<file path="config.mk">
export PLATFORM = ihp-sg13g2
export DESIGN_NAME = scenario_loader_flat
export DESIGN_NICKNAME = d
export VERILOG_FILES = /design/src/rtl/scenario_loader_pkg.sv /design/src/rtl/scenario_loader_if.sv /design/src/rtl/scenario_loader_switch_debouncer.sv /design/src/rtl/scenario_loader.sv /design/src/flat_wrapper.sv
export SDC_FILE = /design/constraint.sdc
export NUM_CORES = 1
export LEC_CHECK = 0
export ABC_AREA = 1
export BUFFER_PORTS_ARGS = -buffer_cell sg13g2_buf_2
export CAP_MARGIN = 20
export CORE_AREA = 20 20 346 349
export CTS_CLUSTER_DIAMETER = 50
export CTS_CLUSTER_SIZE = 4
export DETAILED_ROUTE_END_ITERATION = 8
export DIE_AREA = 0 0 366 369
export PLACE_DENSITY = 0.75
export SYNTH_ARGS = -nofsm -noshare
export SYNTH_HDL_FRONTEND = slang
export SYNTH_HIERARCHICAL = 1
export SYNTH_SLANG_ARGS = --single-unit
</file>
<file path="constraint.sdc">
create_clock -name clk -period 3.3 [get_ports clk]
set_input_delay 0 -clock clk [delete_from_list [all_inputs] [get_ports clk]]
set_output_delay 0 -clock clk [all_outputs]
set_load 0.01 [all_outputs]
</file>
<file path="src/rtl/scenario_loader_pkg.sv">
// Shared constants and types for the scenario loader and its neighbours.
package scenario_loader_pkg;

    localparam int unsigned DEF_SPRITES    = 4;
    localparam int unsigned DEF_DIMENSIONS = 2;
    localparam int unsigned DEF_WIDTH      = 32;
    localparam int unsigned SEL_W          = 16;

    typedef logic [DEF_DIMENSIONS-1:0][DEF_WIDTH-1:0] body_vec_t;
    typedef body_vec_t [DEF_SPRITES-1:0]               all_bodies_t;

    typedef logic [1:0] loader_state_t;
    localparam loader_state_t LATCH = 2'd0;
    localparam loader_state_t HOLD  = 2'd1;
    localparam loader_state_t RUN   = 2'd2;

endpackage

</file>
<file path="src/rtl/scenario_loader_if.sv">
// Bundle between the loader, the scenario table and the physics engine.
interface scenario_loader_if import scenario_loader_pkg::*; #(
    parameter int unsigned SPRITES    = DEF_SPRITES,
    parameter int unsigned DIMENSIONS = DEF_DIMENSIONS,
    parameter int unsigned WIDTH      = DEF_WIDTH
) ();
    localparam int unsigned VEC_W = SPRITES * DIMENSIONS * WIDTH;

    logic [SEL_W-1:0] sel_stable;
    logic [VEC_W-1:0] tbl_loc;
    logic [VEC_W-1:0] tbl_vel;
    logic [VEC_W-1:0] init_loc;
    logic [VEC_W-1:0] init_vel;
    logic             engine_rst_n;
    logic             loaded;
    logic             busy;

    modport master (
        output sel_stable, init_loc, init_vel, engine_rst_n, loaded, busy,
        input  tbl_loc, tbl_vel
    );

    modport slave (
        input  sel_stable, init_loc, init_vel, engine_rst_n, loaded, busy,
        output tbl_loc, tbl_vel
    );

endinterface

</file>
<file path="src/rtl/scenario_loader_switch_debouncer.sv">
// Synchronises the select switches and restart button and tracks how long a
// new select value has been steady.
module scenario_loader_switch_debouncer import scenario_loader_pkg::*; #(
    parameter int unsigned DEBOUNCE_CYCLES = 1620000
) (
    input  logic             clk,
    input  logic             rst_n,
    input  logic [SEL_W-1:0] sel_raw,
    input  logic             restart,
    input  logic [SEL_W-1:0] sel_stable,
    input  logic             clear,
    output logic [SEL_W-1:0] candidate,
    output logic             restart_s,
    output logic             mature
);
    localparam int unsigned    CNT_W   = $clog2(DEBOUNCE_CYCLES);
    localparam logic [CNT_W-1:0] CNT_MAX = CNT_W'(DEBOUNCE_CYCLES - 1);

    logic [SEL_W-1:0] sel_meta_q, sel_s_q, cand_q, cand_d;
    logic             restart_meta_q, restart_s_q;
    logic [CNT_W-1:0] cnt_q, cnt_d;

    always_comb begin
        cand_d = cand_q;
        cnt_d  = cnt_q;
        if (sel_s_q != cand_q) begin
            cand_d = sel_s_q;
            cnt_d  = '0;
        end else if (clear) begin
            cnt_d = '0;
        end else if (cand_q != sel_stable && cnt_q != CNT_MAX) begin
            cnt_d = cnt_q + CNT_W'(1);
        end
    end

    always_ff @(posedge clk) begin
        if (!rst_n) begin
            sel_meta_q     <= '0;
            sel_s_q        <= '0;
            restart_meta_q <= 1'b0;
            restart_s_q    <= 1'b0;
            cand_q         <= '0;
            cnt_q          <= '0;
        end else begin
            sel_meta_q     <= sel_raw;
            sel_s_q        <= sel_meta_q;
            restart_meta_q <= restart;
            restart_s_q    <= restart_meta_q;
            cand_q         <= cand_d;
            cnt_q          <= cnt_d;
        end
    end

    // Maturity ignores loader state; the caller gates the actual commit.
    assign mature    = (sel_s_q == cand_q) && (cand_q != sel_stable) && (cnt_q == CNT_MAX);
    assign candidate = cand_q;
    assign restart_s = restart_s_q;

endmodule

</file>
<file path="src/rtl/scenario_loader.sv">
// Commits debounced scenario selects, latches the table vectors and holds the
// physics engine in reset for a fixed window after every load.
module scenario_loader import scenario_loader_pkg::*; #(
    parameter int unsigned SPRITES         = DEF_SPRITES,
    parameter int unsigned DIMENSIONS      = DEF_DIMENSIONS,
    parameter int unsigned WIDTH           = DEF_WIDTH,
    parameter int unsigned DEBOUNCE_CYCLES = 1620000,
    parameter int unsigned HOLD_CYCLES     = 16
) (
    input  logic             clk,
    input  logic             rst_n,
    input  logic [SEL_W-1:0] sel_raw,
    input  logic             restart,
    scenario_loader_if.master bus
);
    localparam int unsigned      VEC_W    = SPRITES * DIMENSIONS * WIDTH;
    localparam int unsigned      HOLD_W   = (HOLD_CYCLES > 1) ? $clog2(HOLD_CYCLES) : 1;
    localparam logic [HOLD_W-1:0] HOLD_MAX = HOLD_W'(HOLD_CYCLES - 1);

    loader_state_t     state_q, state_d;
    logic [HOLD_W-1:0] hold_q, hold_d;
    logic [VEC_W-1:0]  loc_q, loc_d, vel_q, vel_d;
    logic [SEL_W-1:0]  sel_q, sel_d;
    logic              eng_q, eng_d, loaded_q, loaded_d, restart_q;
    logic [SEL_W-1:0]  candidate;
    logic              restart_s, mature, commit, restart_rise;

    assign commit       = mature && (state_q == RUN);
    assign restart_rise = restart_s && !restart_q;

    scenario_loader_switch_debouncer #(
        .DEBOUNCE_CYCLES(DEBOUNCE_CYCLES)
    ) u_debouncer (
        .clk       (clk),
        .rst_n     (rst_n),
        .sel_raw   (sel_raw),
        .restart   (restart),
        .sel_stable(sel_q),
        .clear     (commit),
        .candidate (candidate),
        .restart_s (restart_s),
        .mature    (mature)
    );

    always_comb begin
        state_d  = state_q;
        hold_d   = hold_q;
        loc_d    = loc_q;
        vel_d    = vel_q;
        sel_d    = sel_q;
        loaded_d = 1'b0;
        case (state_q)
            LATCH: begin
                loc_d   = bus.tbl_loc;
                vel_d   = bus.tbl_vel;
                hold_d  = '0;
                state_d = HOLD;
            end
            HOLD: begin
                if (hold_q == HOLD_MAX) begin
                    state_d  = RUN;
                    loaded_d = 1'b1;
                end else begin
                    hold_d = hold_q + HOLD_W'(1);
                end
            end
            RUN: begin
                // A commit wins over a simultaneous restart: one reload, new select.
                if (commit) begin
                    sel_d   = candidate;
                    state_d = LATCH;
                end else if (restart_rise) begin
                    state_d = LATCH;
                end
            end
            default: state_d = LATCH;
        endcase
        eng_d = (state_d == RUN);
    end

    always_ff @(posedge clk) begin
        if (!rst_n) begin
            state_q   <= LATCH;
            hold_q    <= '0;
            loc_q     <= '0;
            vel_q     <= '0;
            sel_q     <= '0;
            eng_q     <= 1'b0;
            loaded_q  <= 1'b0;
            restart_q <= 1'b0;
        end else begin
            state_q   <= state_d;
            hold_q    <= hold_d;
            loc_q     <= loc_d;
            vel_q     <= vel_d;
            sel_q     <= sel_d;
            eng_q     <= eng_d;
            loaded_q  <= loaded_d;
            restart_q <= restart_s;
        end
    end

    assign bus.sel_stable   = sel_q;
    assign bus.init_loc     = loc_q;
    assign bus.init_vel     = vel_q;
    assign bus.engine_rst_n = eng_q;
    assign bus.loaded       = loaded_q;
    assign bus.busy         = (state_q != RUN);

endmodule

</file>
<file path="src/flat_wrapper.sv">
// flat-port wrapper written by rule: the top's interface ports become plain ports
module scenario_loader_flat import scenario_loader_pkg::*;
#(
    parameter int unsigned SPRITES         = DEF_SPRITES,
    parameter int unsigned DIMENSIONS      = DEF_DIMENSIONS,
    parameter int unsigned WIDTH           = DEF_WIDTH,
    parameter int unsigned DEBOUNCE_CYCLES = 1620000,
    parameter int unsigned HOLD_CYCLES     = 16
)
  (clk, rst_n, sel_raw, restart, bus_sel_stable, bus_init_loc, bus_init_vel, bus_engine_rst_n, bus_loaded, bus_busy, bus_tbl_loc, bus_tbl_vel);
  scenario_loader_if #(.SPRITES(SPRITES), .DIMENSIONS(DIMENSIONS), .WIDTH(WIDTH)) bus_i ();
  input  logic clk;
  input  logic rst_n;
  input  logic [SEL_W-1:0] sel_raw;
  input  logic restart;
  output wire logic [$bits(bus_i.sel_stable)-1:0] bus_sel_stable;
  output wire logic [$bits(bus_i.init_loc)-1:0] bus_init_loc;
  output wire logic [$bits(bus_i.init_vel)-1:0] bus_init_vel;
  output wire logic [$bits(bus_i.engine_rst_n)-1:0] bus_engine_rst_n;
  output wire logic [$bits(bus_i.loaded)-1:0] bus_loaded;
  output wire logic [$bits(bus_i.busy)-1:0] bus_busy;
  input wire logic [$bits(bus_i.tbl_loc)-1:0] bus_tbl_loc;
  input wire logic [$bits(bus_i.tbl_vel)-1:0] bus_tbl_vel;
  assign bus_sel_stable = bus_i.sel_stable;
  assign bus_init_loc = bus_i.init_loc;
  assign bus_init_vel = bus_i.init_vel;
  assign bus_engine_rst_n = bus_i.engine_rst_n;
  assign bus_loaded = bus_i.loaded;
  assign bus_busy = bus_i.busy;
  assign bus_i.tbl_loc = bus_tbl_loc;
  assign bus_i.tbl_vel = bus_tbl_vel;
  scenario_loader #(.SPRITES(SPRITES), .DIMENSIONS(DIMENSIONS), .WIDTH(WIDTH), .DEBOUNCE_CYCLES(DEBOUNCE_CYCLES), .HOLD_CYCLES(HOLD_CYCLES)) u_core (.clk(clk), .rst_n(rst_n), .sel_raw(sel_raw), .restart(restart), .bus(bus_i));
endmodule
</file>
==> results of run 1 <==
==> cells in the final DEF (no fill, tap or decap), types with 3 or more instances in the layout <==
master	n
buf_2	1061
dfrbpq_1	607
tiehi	607
inv_1	604
dlygate4sd3_1	540
o21ai_1	530
a21oi_1	389
buf_1	274
buf_16	209
a21oi_2	152
nand2_1	83
nor2_1	20
xnor2_1	19
xor2_1	15
nor3_1	12
nor3_2	12
nand3_1	10
nand4_1	9
nor2_2	7
nand2_2	7
nand2b_1	7
inv_2	6
inv_4	3
nor4_1	3
==> power by group through the flow <==
stage	Clock (W)	Sequential (W)	Combinational, W
6_report	0.0127	0.0109	0.00232
5_1_grt	0.0130	0.0109	0.00245
4_1_cts	0.0124	0.0108	0.00211
3_5_place_dp	0	0.0109	0.00167
3_3_place_gp	0	0.0108	0.00164
2_1_floorplan	0	0.0109	0.000891
==> per-stage QoR <==
| step | setup WS, ps | std cells | total power, W | instance area [sq um] | util |
|---|---|---|---|---|---|
| after global placement | 1446 | 4438 | 0.01248 | 61710 | 0.5833 |
| after floorplan | 1825 | 3287 | 0.01180 | 54030 | - |
| after detailed placement | 1387 | 4438 | 0.01252 | 61710 | 0.5833 |
| after global routing | 1067 | 5195 | 0.02631 | 80060 | 0.7567 |
| final | 1297 | 5195 | 0.02583 | 80060 | 0.7567 |
| after CTS | 1279 | 5195 | 0.02530 | 80060 | 0.7567 |
==> cell families (layout without fill, tap and decap cells) <==
| family | Yosys count | after routing |
|---|---|---|
| AO/OA/AOI/OAI | 1071 | 1071 |
| buffers and inverters | 791 | 2699 |
| flip-flops | 607 | 607 |
| AND/OR/NAND/NOR | 177 | 177 |
| XOR/XNOR | 34 | 34 |
| other | 2 | 607 |
==> sequential cells by signal (all words and copies together) (netlist names) <==
signal / cells
u_core/bus.init_loc: 256
u_core/bus.init_vel: 256
u_core/u_debouncer/cnt_q: 21
u_core/bus.sel_stable: 16
u_core/u_debouncer/candidate: 16
u_core/u_debouncer/sel_meta_q: 16
u_core/u_debouncer/sel_s_q: 16
u_core/hold_q: 4
u_core/state_q: 2
u_core/bus.loaded: 1
u_core/restart_q: 1
u_core/u_debouncer/restart_meta_q: 1
u_core/u_debouncer/restart_s: 1
==> routing by layer <==
layer / vias to the layer above / part of all wire / GRT usage / wire length (microns)
Metal1: 13537 / - / - / -
Metal2: 14650 / 0.47 / 0.4402 / 89620
Metal3: 2771 / 0.39 / 0.2435 / 74540
Metal4: 104 / 0.14 / 0.04767 / 26460
Metal5: - / 0.0055 / 0.001471 / 1048
==> layout make-up <==
type,instances,area (sq um),share of cell area
inverter,605,3319,0.04145
clock inverter,8,45.36,0.0005666
multi-input combinational,1282,12600,0.1574
sequential,607,29740,0.3714
tie,607,4405,0.05503
clock buffer,209,9480,0.1184
timing repair buffer,1877,20470,0.2557
==> worst max-delay path by stage <==
stage                                                      start                                         to  slack (ps)  depth (start not counted)
floorplan                  u_core/bus.sel_stable[4]$_SDFFE_PN0P_  u_core/u_debouncer/cnt_q[10]$_SDFFE_PP0P_        1830                         14
finish              u_core/u_debouncer/candidate[5]$_SDFFE_PN0P_      u_core/bus.sel_stable[7]$_SDFFE_PN0P_        1300                         12
global route            u_core/u_debouncer/sel_s_q[5]$_SDFF_PN0_   u_core/u_debouncer/cnt_q[3]$_SDFFE_PP0P_        1070                         13
CTS                 u_core/u_debouncer/candidate[5]$_SDFFE_PN0P_   u_core/u_debouncer/cnt_q[1]$_SDFFE_PP0P_        1280                         13
detailed placement  u_core/u_debouncer/candidate[1]$_SDFFE_PN0P_      u_core/bus.sel_stable[7]$_SDFFE_PN0P_        1390                         12
global placement    u_core/u_debouncer/candidate[5]$_SDFFE_PN0P_   u_core/u_debouncer/cnt_q[3]$_SDFFE_PP0P_        1450                         13
==> tightest hold or removal path, stage by stage <==
cell	delay (ps)
dlygate4sd3_1	360
buf_2	70
inv_1	30
a21oi_1	50
==> cell usage after synthesis <==
library cell / number / area, sq um
nor2_1: 20 / 145.2
inv_1: 597 / 3250
a21oi_1: 389 / 3529
buf_8: 98 / 2312
buf_16: 23 / 1043
buf_1: 7 / 50.80
nand2_2: 7 / 76.20
nand2b_1: 7 / 63.50
dfrbpq_1: 607 / 29740
tiehi: 2 / 14.52
nor2b_1: 2 / 18.14
buf_4: 6 / 87.09
inv_2: 5 / 36.29
nand3b_1: 1 / 12.70
nor3_1: 12 / 108.9
nor2_2: 7 / 76.20
o21ai_1: 530 / 4808
xnor2_1: 19 / 275.8
buf_2: 52 / 471.7
nor4_1: 3 / 32.66
and2_1: 2 / 18.14
nor3_2: 12 / 196.0
nor2b_2: 2 / 25.40
nand2_1: 83 / 602.4
a21oi_2: 152 / 2206
xor2_1: 15 / 217.7
inv_4: 3 / 32.66
nand3_1: 10 / 90.72
nand4_1: 9 / 97.98
==> results.md, run 1 <==
* Gr ovfl total at 0
* Clock network fraction of total power at 0.490
* TAP cells at 0
* Sw frac at 0.1953
* Critical path cell sequence: xor2_1 -> nor2_1 -> nand4_1 -> nor4_1 -> nand4_1 -> nor3_1 -> inv_1 -> nor2_2 -> buf_1 -> buf_1 -> o21ai_1 -> a21oi_1
* Pwr Density at 322.7 mW/mm^2
* Post-synthesis compound-gate area fraction at 0.2124
* WHS Path Cells at 4
* Worst setup EP type: register
* Fin crit share at 0.6069
* # Post-CTS Setup Buffers at 0
* Worst R2R Path Depth at 12
* Final Hold Viols at 0
* Setup TNS at 0 ps
* Hold WS at 143.8 ps
* Vias in the first global route at 29505
* Mean Syn Cell Area at between 15 and 20 sq um
* Worst hold start: bus_tbl_loc[6]
* Fin nets at between 5000 and 6000
* RSZ-0062 raised after global routing: false
* Post-synthesis register bit count at 607
* Initial DRC count at 3054
* CTS sink cnt at 607
* Final Slew Violations at 0
* Hold Crit Class: in -> reg
* Starting Density at 0.4692
* Fillers at 3547
* Clk_skew at 17.78 ps
* Synth-to-layout area growth at 61.29%
* Top delay family on crit path: simple AND/OR/NAND/NOR gates
* Die boundary height at approximately 370 microns
* Row cnt at 86
* # IOs at between 1000 and 1500
* Switch Pwr at 0.005044 W
* Post-synthesis mux area share at 0
* Post-CTS resize count at 0
* Int Pwr at approximately 0.021 W
* Synth Warn # at 5
* Overall routing resource usage at 0.1775
* Pins over their fanout limit at 1
* Routed WL at 191700 microns
* CTS Hold Buffers Added at 540
* Flop pwr share at 0.420
* Routability cong. at about 0.65
* Port-buffer cells at about 1100
* Via Count at 31062
* CP peak stage delay at 210 ps
* Clock root cell: buf_16
* Outcome: complete, but fails checks
* DIE AREA at between 0.1 and 0.15 sq mm
* Mapped Cells at 2682
* Nature of the critical path startpoint: register
* Synthesized area at 0.04963 sq mm
* CTS tree: done
* Combinational Power Share at 0.090
* Pin count of the biggest net entering global routing at 17
* Vias per cell at 5.979
* Initial antenna violation count at 0
* First-pass GRT wire length at 264000 microns
* Simple-gate share of the synthesized area at 0.03151
* Crit path time final at 2003 ps
* XOR/XNOR Fraction of Synth Area at 0.009943
* Pleak at 2578 nW
* Max-Cap Viols at 0
* Clock Pin Slew Worst Setup and Hold Paths at ~20 ps
* Largest family of logic cells by synthesized area: compound AO/OA/AOI/OAI gates
* Worst r2r src: u_core/u_debouncer/candidate[5]$_SDFFE_PN0P_
* DRC at 0
* Worst hold endpoint: u_core/bus.init_loc[6]$_SDFFE_PN0P_
* First-pass detailed-route iteration total at 5
* Worst EP arrival at roughly 2300 ps
* Layout cell share with drive strength beyond 1 at 0.2812
* R2R Path End: u_core/bus.sel_stable[7]$_SDFFE_PN0P_
* WP buf/inv at 3
* CTS buffer count at between 200 and 250
* Slowest-stage cell, CP: nand4_1
* Max IR drop VDD at ~17 mV
* Antenna Cells at 0
* R2R Setup Slk at 1300 ps
* H-Tree Level Count at 5
* Worst-path maximum fanout at 8
* Worst-case clock buffer depth at 4
* Hpwl dp at around 120000 microns
* Worst Tran Pin Value at around 280 ps
* Setup-failing EPs final at 0
* Netlist cell types at 29
* DRT antenna net count at 0
* Failing checks: fanout limit
* Maximum clock rate at 499.3 MHz
* Post-DR wirelength/cell at 36.90 microns
* Register area share after synthesis at 0.5991
* Clock latency on the worst-skew pair at 410 ps
* Core area at 0.1058 sq mm
* Die Wd at 366 microns
* Critical Path RT at 3570 ps
* Slew HR at 0.8882
* Worst Setup Path Type: reg -> reg
Power figures use the tool's default switching activity.
==> inputs of run 2 (changes only) <==
--- a/config.mk
+++ b/config.mk
@@ -5,15 +5,15 @@
 export SDC_FILE = /design/constraint.sdc
 export NUM_CORES = 1
 export LEC_CHECK = 0
-export ABC_AREA = 1
+export ABC_AREA = 0
 export BUFFER_PORTS_ARGS = -buffer_cell sg13g2_buf_2
 export CAP_MARGIN = 20
-export CORE_AREA = 20 20 346 349
+export CORE_AREA = 20 20 344 347
 export CTS_CLUSTER_DIAMETER = 50
 export CTS_CLUSTER_SIZE = 4
 export DETAILED_ROUTE_END_ITERATION = 8
-export DIE_AREA = 0 0 366 369
-export PLACE_DENSITY = 0.75
+export DIE_AREA = 0 0 364 367
+export PLACE_DENSITY = 0.76
 export SYNTH_ARGS = -nofsm -noshare
 export SYNTH_HDL_FRONTEND = slang
 export SYNTH_HIERARCHICAL = 1
==> constraint.sdc (replaced) <==
create_clock -name clk -period 2.05 [get_ports clk]
set_input_delay 0 -clock clk [delete_from_list [all_inputs] [get_ports clk]]
set_output_delay 0 -clock clk [all_outputs]
set_load 0.01 [all_outputs]
==> results.md, run 2 <==
* Worst hold endpoint: u_core/u_debouncer/sel_meta_q[6]$_SDFF_PN0_
* Cell taking the most area after synthesis: dfrbpq_1
* Routed WL at 202800 microns
* Nature of the critical path startpoint: register
* Commonest non-fill, non-tap cell in the layout: buf_2
* Setup TNS at 0 ps
* Worst EP arrival at 2090 ps
* Hold Crit Class: in -> reg
* Max-Cap Viols at 0
* Port-buffer cells at 1061
* Pwr Density at slightly above 500 mW/mm^2
* Worst Tran Pin Value at 356.5 ps
* CTS buffer count at about 210
* Hpwl dp at 127000 microns
* Mapped Cells at 2583
* Pin count of the biggest net entering global routing at 17
* Worst-case clock buffer depth at 4
* First-pass detailed-route iteration total at 5
* Worst r2r src: u_core/u_debouncer/candidate[12]$_SDFFE_PN0P_
* Worst hold start: sel_raw[6]
* Synthesized area at between 0.04 and 0.05 sq mm
* Clock root cell: buf_16
* Clock latency on the worst-skew pair at between 400 and 500 ps
* R2R Setup Slk at 230 ps
* Fin crit share at 0.8872
* Clock Pin Slew Worst Setup and Hold Paths at around 20 ps
* Setup-failing EPs final at 0
* Gr ovfl total at 0
* First-pass GRT wire length at 276900 microns
* Routability cong. at roughly 0.68
* Worst R2R Path Depth at 10
* Clk_skew at 12.33 ps
* H-Tree Level Count at 5
* Ys flop type: dfrbpq_1
* Seq. cell area at 0.02974 sq mm
* R2R Path End: u_core/bus.sel_stable[10]$_SDFFE_PN0P_
* Post-synthesis register bit count at 607
* WHS Path Cells at 3
* Commonest cells in the netlist: nand2_1 (1029), dfrbpq_1 (607), a21oi_1 (515), and2_1 (73), buf_8 (58)
* Die boundary height at ~370 microns
* Share of Yosys cell area claimed by the top area cell type at 0.6062
* Cell with the most instances after synthesis: nand2_1
* Outcome: complete, but fails checks
* Post-DR wirelength/cell at 39.63 microns
* Commonest cells after routing, fill and taps aside: buf_2 (1075), nand2_1 (1029), dfrbpq_1 (607), tiehi (607), dlygate4sd3_1 (540)
* CTS tree: done
* DIE AREA at roughly 0.13 sq mm
* Core area at 0.1039 sq mm
* Failing checks: fanout limit
* Fillers at 3505
* Synth-to-layout area growth at 61.66%
* Register area share after synthesis at 0.6062
* Vias in the first global route at 30147
* Fin nets at 5636
* Worst Setup Path Type: reg -> reg
* TAP cells at 0
* Overall routing resource usage at 0.1901
* Worst setup EP type: register
* RSZ-0062 raised after global routing: false
* Synth top area cells: dfrbpq_1 (61%), nand2_1 (15%), a21oi_1 (9.5%), buf_16 (5.0%), buf_8 (2.8%)
* DRC at 0
* Row cnt at 85
* Synth Warn # at 5
* Die Wd at 364 microns
* CTS sink cnt at 607
* Starting Density at 0.4719
* Hold WS at 154.0 ps
* Max IR drop VDD at 24.62 mV
* Pins over their fanout limit at 1
* Maximum clock rate at between 500 and 600 MHz
* Critical Path RT at roughly 2300 ps
* Crit path time final at 1819 ps
* Worst-path maximum fanout at 7
* Layout cell share with drive strength beyond 1 at 0.2564
* Slew HR at 0.8578
* # IOs at 1062
* Initial antenna violation count at 1
* Final Slew Violations at 0
* Vias per cell at 6.164
* Final Hold Viols at 0
* DRT antenna net count at 0
* Initial DRC count at 3597
* Area of the multi-input gates at 0.01478 sq mm
* Via Count at 31552
* Netlist cell types at 35
* Pleak at 2458 nW
* Mean Syn Cell Area at 18.99 sq um
run 2: changes by cell type in the layout (fill, tap and decap cells not counted), sizes merged, moves of 5 or more:
cell	previous run	this run
o21ai	530	5
and2	2	74
nor4	3	8
nor3	24	3
a21oi	541	515
xor2	15	35
and4	0	6
nand4	9	16
nand2b	7	2
mux2	0	16
nand2	90	1029
buf	1546	1570
inv	613	17
run 2: how the worst max path moves through the flow:
stage,start,to,cells past startpoint
2_1_floorplan,u_core/bus.sel_stable[12]$_SDFFE_PN0P_,u_core/u_debouncer/cnt_q[0]$_SDFFE_PP0P_,13
3_3_place_gp,u_core/u_debouncer/candidate[9]$_SDFFE_PN0P_,u_core/u_debouncer/cnt_q[1]$_SDFFE_PP0P_,10
3_5_place_dp,u_core/u_debouncer/candidate[9]$_SDFFE_PN0P_,u_core/u_debouncer/cnt_q[13]$_SDFFE_PP0P_,10
4_1_cts,u_core/u_debouncer/candidate[12]$_SDFFE_PN0P_,u_core/u_debouncer/cnt_q[12]$_SDFFE_PP0P_,10
5_1_grt,u_core/u_debouncer/candidate[13]$_SDFFE_PN0P_,u_core/u_debouncer/cnt_q[13]$_SDFFE_PP0P_,10
6_report,u_core/u_debouncer/candidate[12]$_SDFFE_PN0P_,u_core/bus.sel_stable[10]$_SDFFE_PN0P_,10
run 2: repair_timing:
item | 4_1_cts | 5_1_grt
hold buffers | 540 | 0
setup buffers | 0 | 1
setup endpoints to repair | 0 | 20
resized for setup | 0 | 1
hold endpoints to repair | 533 | 0
run 2: final cells by class:
class                   instances  share of cell area
diodes                          1          0.00006864
clock buffers                 209              0.1196
clock inverters                11           0.0008924
inverters                       6           0.0004805
multi-input cells            1777              0.1864
flip-flops and latches        607              0.3750
tie cells                     607             0.05556
repair buffers               1901              0.2621
run 2: metrics by stage:
stage | cell area, sq um | power, W | setup WS (ps) | std cells | utilization
final | 79300 | 0.04043 | 231.3 | 5119 | 0.7629
after global routing | 79300 | 0.04102 | 59.47 | 5119 | 0.7629
after CTS | 79270 | 0.03960 | 156.0 | 5117 | 0.7626
after detailed placement | 60900 | 0.01898 | 217.5 | 4357 | 0.5859
after global placement | 60900 | 0.01893 | 268.6 | 4357 | 0.5859
after floorplan | 53440 | 0.01806 | 449.9 | 3188 | -
run 2: cell families (layout without fill, tap and decap cells):
logic type | count (synthesis) | in the layout | synth area share
multiplexers | 16 | 16 | 0.006177
XOR/XNOR | 52 | 52 | 0.01539
buffers and inverters | 197 | 2127 | 0.09240
flip-flops | 607 | 607 | 0.6062
AND/OR/NAND/NOR | 1188 | 1188 | 0.1831
AO/OA/AOI/OAI | 521 | 521 | 0.09647
other | 2 | 608 | 0.0002959
run 2: critical path: stages (launching register included):
cell and delay, ps:
dfrbpq_1 220, xnor2_1 120, nand4_1 210, nor4_2 240, nand2_1 100, nor2_1 90
nand3b_1 140, buf_2 130, buf_1 180, mux2_1 170, and2_1 110
run 2: layer usage:
metal | track usage | up-vias | share of wire | routed length, microns
Metal4 | 0.04088 | 95 | 0.13 | 26840
Metal5 | 0.0002039 | - | 0.0031 | 637
Metal3 | 0.2635 | 2880 | 0.39 | 79700
Metal2 | 0.4840 | 15203 | 0.47 | 95670
Metal1 | - | 13374 | - | -
run 2: where the power goes:
part	switching [W]	internal [W]
combinational	0.00159	0.00136
clock	0.00570	0.0148
sequential	0.000266	0.0167
total	0.00756	0.0329
==> inputs of run 3 (changes only) <==
--- a/config.mk
+++ b/config.mk
@@ -8,12 +8,14 @@
 export ABC_AREA = 0
 export BUFFER_PORTS_ARGS = -buffer_cell sg13g2_buf_2
 export CAP_MARGIN = 20
-export CORE_AREA = 20 20 344 347
+export CELL_PAD_IN_SITES_DETAIL_PLACEMENT = 1
+export CELL_PAD_IN_SITES_GLOBAL_PLACEMENT = 1
+export CORE_AREA = 20 20 372 375
 export CTS_CLUSTER_DIAMETER = 50
 export CTS_CLUSTER_SIZE = 4
 export DETAILED_ROUTE_END_ITERATION = 8
-export DIE_AREA = 0 0 364 367
-export PLACE_DENSITY = 0.76
+export DIE_AREA = 0 0 392 395
+export PLACE_DENSITY = 0.81
 export SYNTH_ARGS = -nofsm -noshare
 export SYNTH_HDL_FRONTEND = slang
 export SYNTH_HIERARCHICAL = 1
==> results.md, run 3 (synthesis gave the netlist of run 2 again) <==
* WHS Path Cells at 3
* Initial antenna violation count at 2
* Pleak at 2892 nW
* R2R Path End: u_core/bus.sel_stable[9]$_SDFFE_PN0P_
* Die Wd at 392 microns
* Hpwl dp at between 100000 and 150000 microns
* Worst hold endpoint: u_core/u_debouncer/sel_meta_q[7]$_SDFF_PN0_
* Area of the multi-input gates at 0.01477 sq mm
* Hold WS at 141.7 ps
* Setup-failing EPs final at 0
* Vias in the first global route at 31518
* Routed WL at 224800 microns
* Setup ws final at 86.21 ps
* Switch Pwr at 0.007906 W
* Outcome: complete, but fails checks
* Worst-case clock buffer depth at 4
* H-Tree Level Count at 5
* Setup TNS at 0 ps
* Commonest non-fill, non-tap cell in the layout: buf_2
* Final Slew Violations at 0
* Max IR drop VDD at ~14 mV
* TAP cells at 0
* Worst r2r src: u_core/u_debouncer/candidate[7]$_SDFFE_PN0P_
* Initial DRC count at 3335
* Slew HR at 0.8655
* Row cnt at between 90 and 100
* DRC at 0
* Die boundary height at 395 microns
* Worst Setup Path Type: reg -> reg
* Gr ovfl total at 0
* Worst hold start: sel_raw[7]
* Crit path time final at 1964 ps
* Nature of the critical path startpoint: register
* Core area at 0.1237 sq mm
* CTS sink cnt at 607
* # IOs at between 1000 and 1500
* Final Hold Viols at 0
* First-pass GRT wire length at 305600 microns
* R2R Setup Slk at 90 ps
* Pins over their fanout limit at 1
* Final core utilization at 0.6423
* Overall routing resource usage at 0.1816
* Int Pwr at 0.03289 W
* Clk_skew at between 15 and 20 ps
* Fillers at 7771
* DRT Metal2 WL at between 100000 and 150000 microns
* RSZ-0062 raised after global routing: false
* Seq. cell area at 0.02974 sq mm
* Clock root cell: buf_16
* # Post-CTS Setup Buffers at 0
* Pin count of the biggest net entering global routing at 17
* Commonest cells after routing, fill and taps aside: buf_2 (1089), nand2_1 (1029), dfrbpq_1 (607), tiehi (607), dlygate4sd3_1 (538)
* Post-DR wirelength/cell at 43.76 microns
* CTS buffer count at approximately 200
* Area after DPL at 0.06107 sq mm
* Synth-to-layout area growth at 61.96%
* Metal4 routed wirelength at 24240 microns
* Failing checks: fanout limit
* Post-CTS resize count at 0
* Fin crit share at 0.9579
* Starting Density at 0.3966
* CTS Hold Buffers Added at 538
* Layout cell share with drive strength beyond 1 at 0.2584
* Via Count at around 31000
* Hold Crit Class: in -> reg
* Vias per cell at 6.115
* Flop pwr share at 0.416
* Critical Path RT at roughly 2300 ps
* Routability cong. at 0.6515
* Worst R2R Path Depth at 9
* Combinational Power Share at 0.074
* Sw frac at 0.1938
* Worst EP arrival at 2240 ps
* Pwr Density at between 500 and 600 mW/mm^2
* Clock network fraction of total power at 0.509
* Worst-path maximum fanout at 8
* Metal3 WL post-DR at 82370 microns
* DP Worst Slack at 291.7 ps
* Fin nets at about 5600
* Worst Tran Pin Value at 337.3 ps
* DRT antenna net count at 0
* Final instance area at roughly 0.08 sq mm
* Worst setup EP type: register
* Maximum clock rate at 509.2 MHz
* Clock latency on the worst-skew pair at between 400 and 500 ps
* CTS tree: done
* Top Layer Used: Metal5
* First-pass detailed-route iteration total at 7
* Port-buffer cells at 1061
* DIE AREA at 0.1548 sq mm
* Max-Cap Viols at 0
* Clock Pin Slew Worst Setup and Hold Paths at 20 ps
run 3: worst max-delay path: stages (launching register included):
cell	delay [ps]
dfrbpq_1	220
xnor2_1	170
nand4_1	210
nor4_1	250
nand2_1	100
nor2_1	90
nand3b_1	150
buf_1	250
mux2_1	230
and2_1	160
run 3: area by class of cell:
cell class	count	area share
timing repair buffer	1912	0.2631
inverter	6	0.0004796
antenna	3	0.0002055
tie	607	0.05545
multi-input combinational	1777	0.1859
clock buffer	209	0.1193
clock inverter	17	0.001256
sequential	607	0.3743
run 3: worst max-delay path by stage:
| stage | from | end | slack [ps] |
|---|---|---|---|
| 6_report | u_core/u_debouncer/candidate[7]$_SDFFE_PN0P_ | u_core/bus.sel_stable[9]$_SDFFE_PN0P_ | 90 |
| 5_1_grt | u_core/bus.sel_stable[9]$_SDFFE_PN0P_ | u_core/u_debouncer/cnt_q[11]$_SDFFE_PP0P_ | 30 |
| 4_1_cts | u_core/u_debouncer/candidate[12]$_SDFFE_PN0P_ | u_core/u_debouncer/cnt_q[11]$_SDFFE_PP0P_ | 210 |
| 3_5_place_dp | u_core/u_debouncer/candidate[12]$_SDFFE_PN0P_ | u_core/u_debouncer/cnt_q[11]$_SDFFE_PP0P_ | 290 |
| 3_3_place_gp | u_core/u_debouncer/candidate[12]$_SDFFE_PN0P_ | u_core/u_debouncer/cnt_q[4]$_SDFFE_PP0P_ | 340 |
| 2_1_floorplan | u_core/bus.sel_stable[12]$_SDFFE_PN0P_ | u_core/u_debouncer/cnt_q[0]$_SDFFE_PP0P_ | 450 |
run 3: per-stage QoR:
| step | power (W) | instances |
|---|---|---|
| floorplan | 0.01806 | 3188 |
| global placement | 0.01895 | 4371 |
| detailed placement | 0.01901 | 4371 |
| CTS | 0.03974 | 5135 |
| global route | 0.04148 | 5137 |
| finish | 0.04080 | 5138 |
run 3: power groups by stage:
stage                     clock [W]  sequential (W)  combinational [W]
after floorplan                   0          0.0171           0.000999
after global placement            0          0.0170            0.00196
after detailed placement          0          0.0170            0.00200
after CTS                    0.0201          0.0169            0.00273
after global routing         0.0213          0.0170            0.00319
final                        0.0208          0.0170            0.00303
run 3: per-layer routing:
layer,vias up,GRT usage
Metal5,-,0.001180
Metal4,28,0.04388
Metal3,2078,0.2338
Metal2,15910,0.4784
Metal1,13401,-
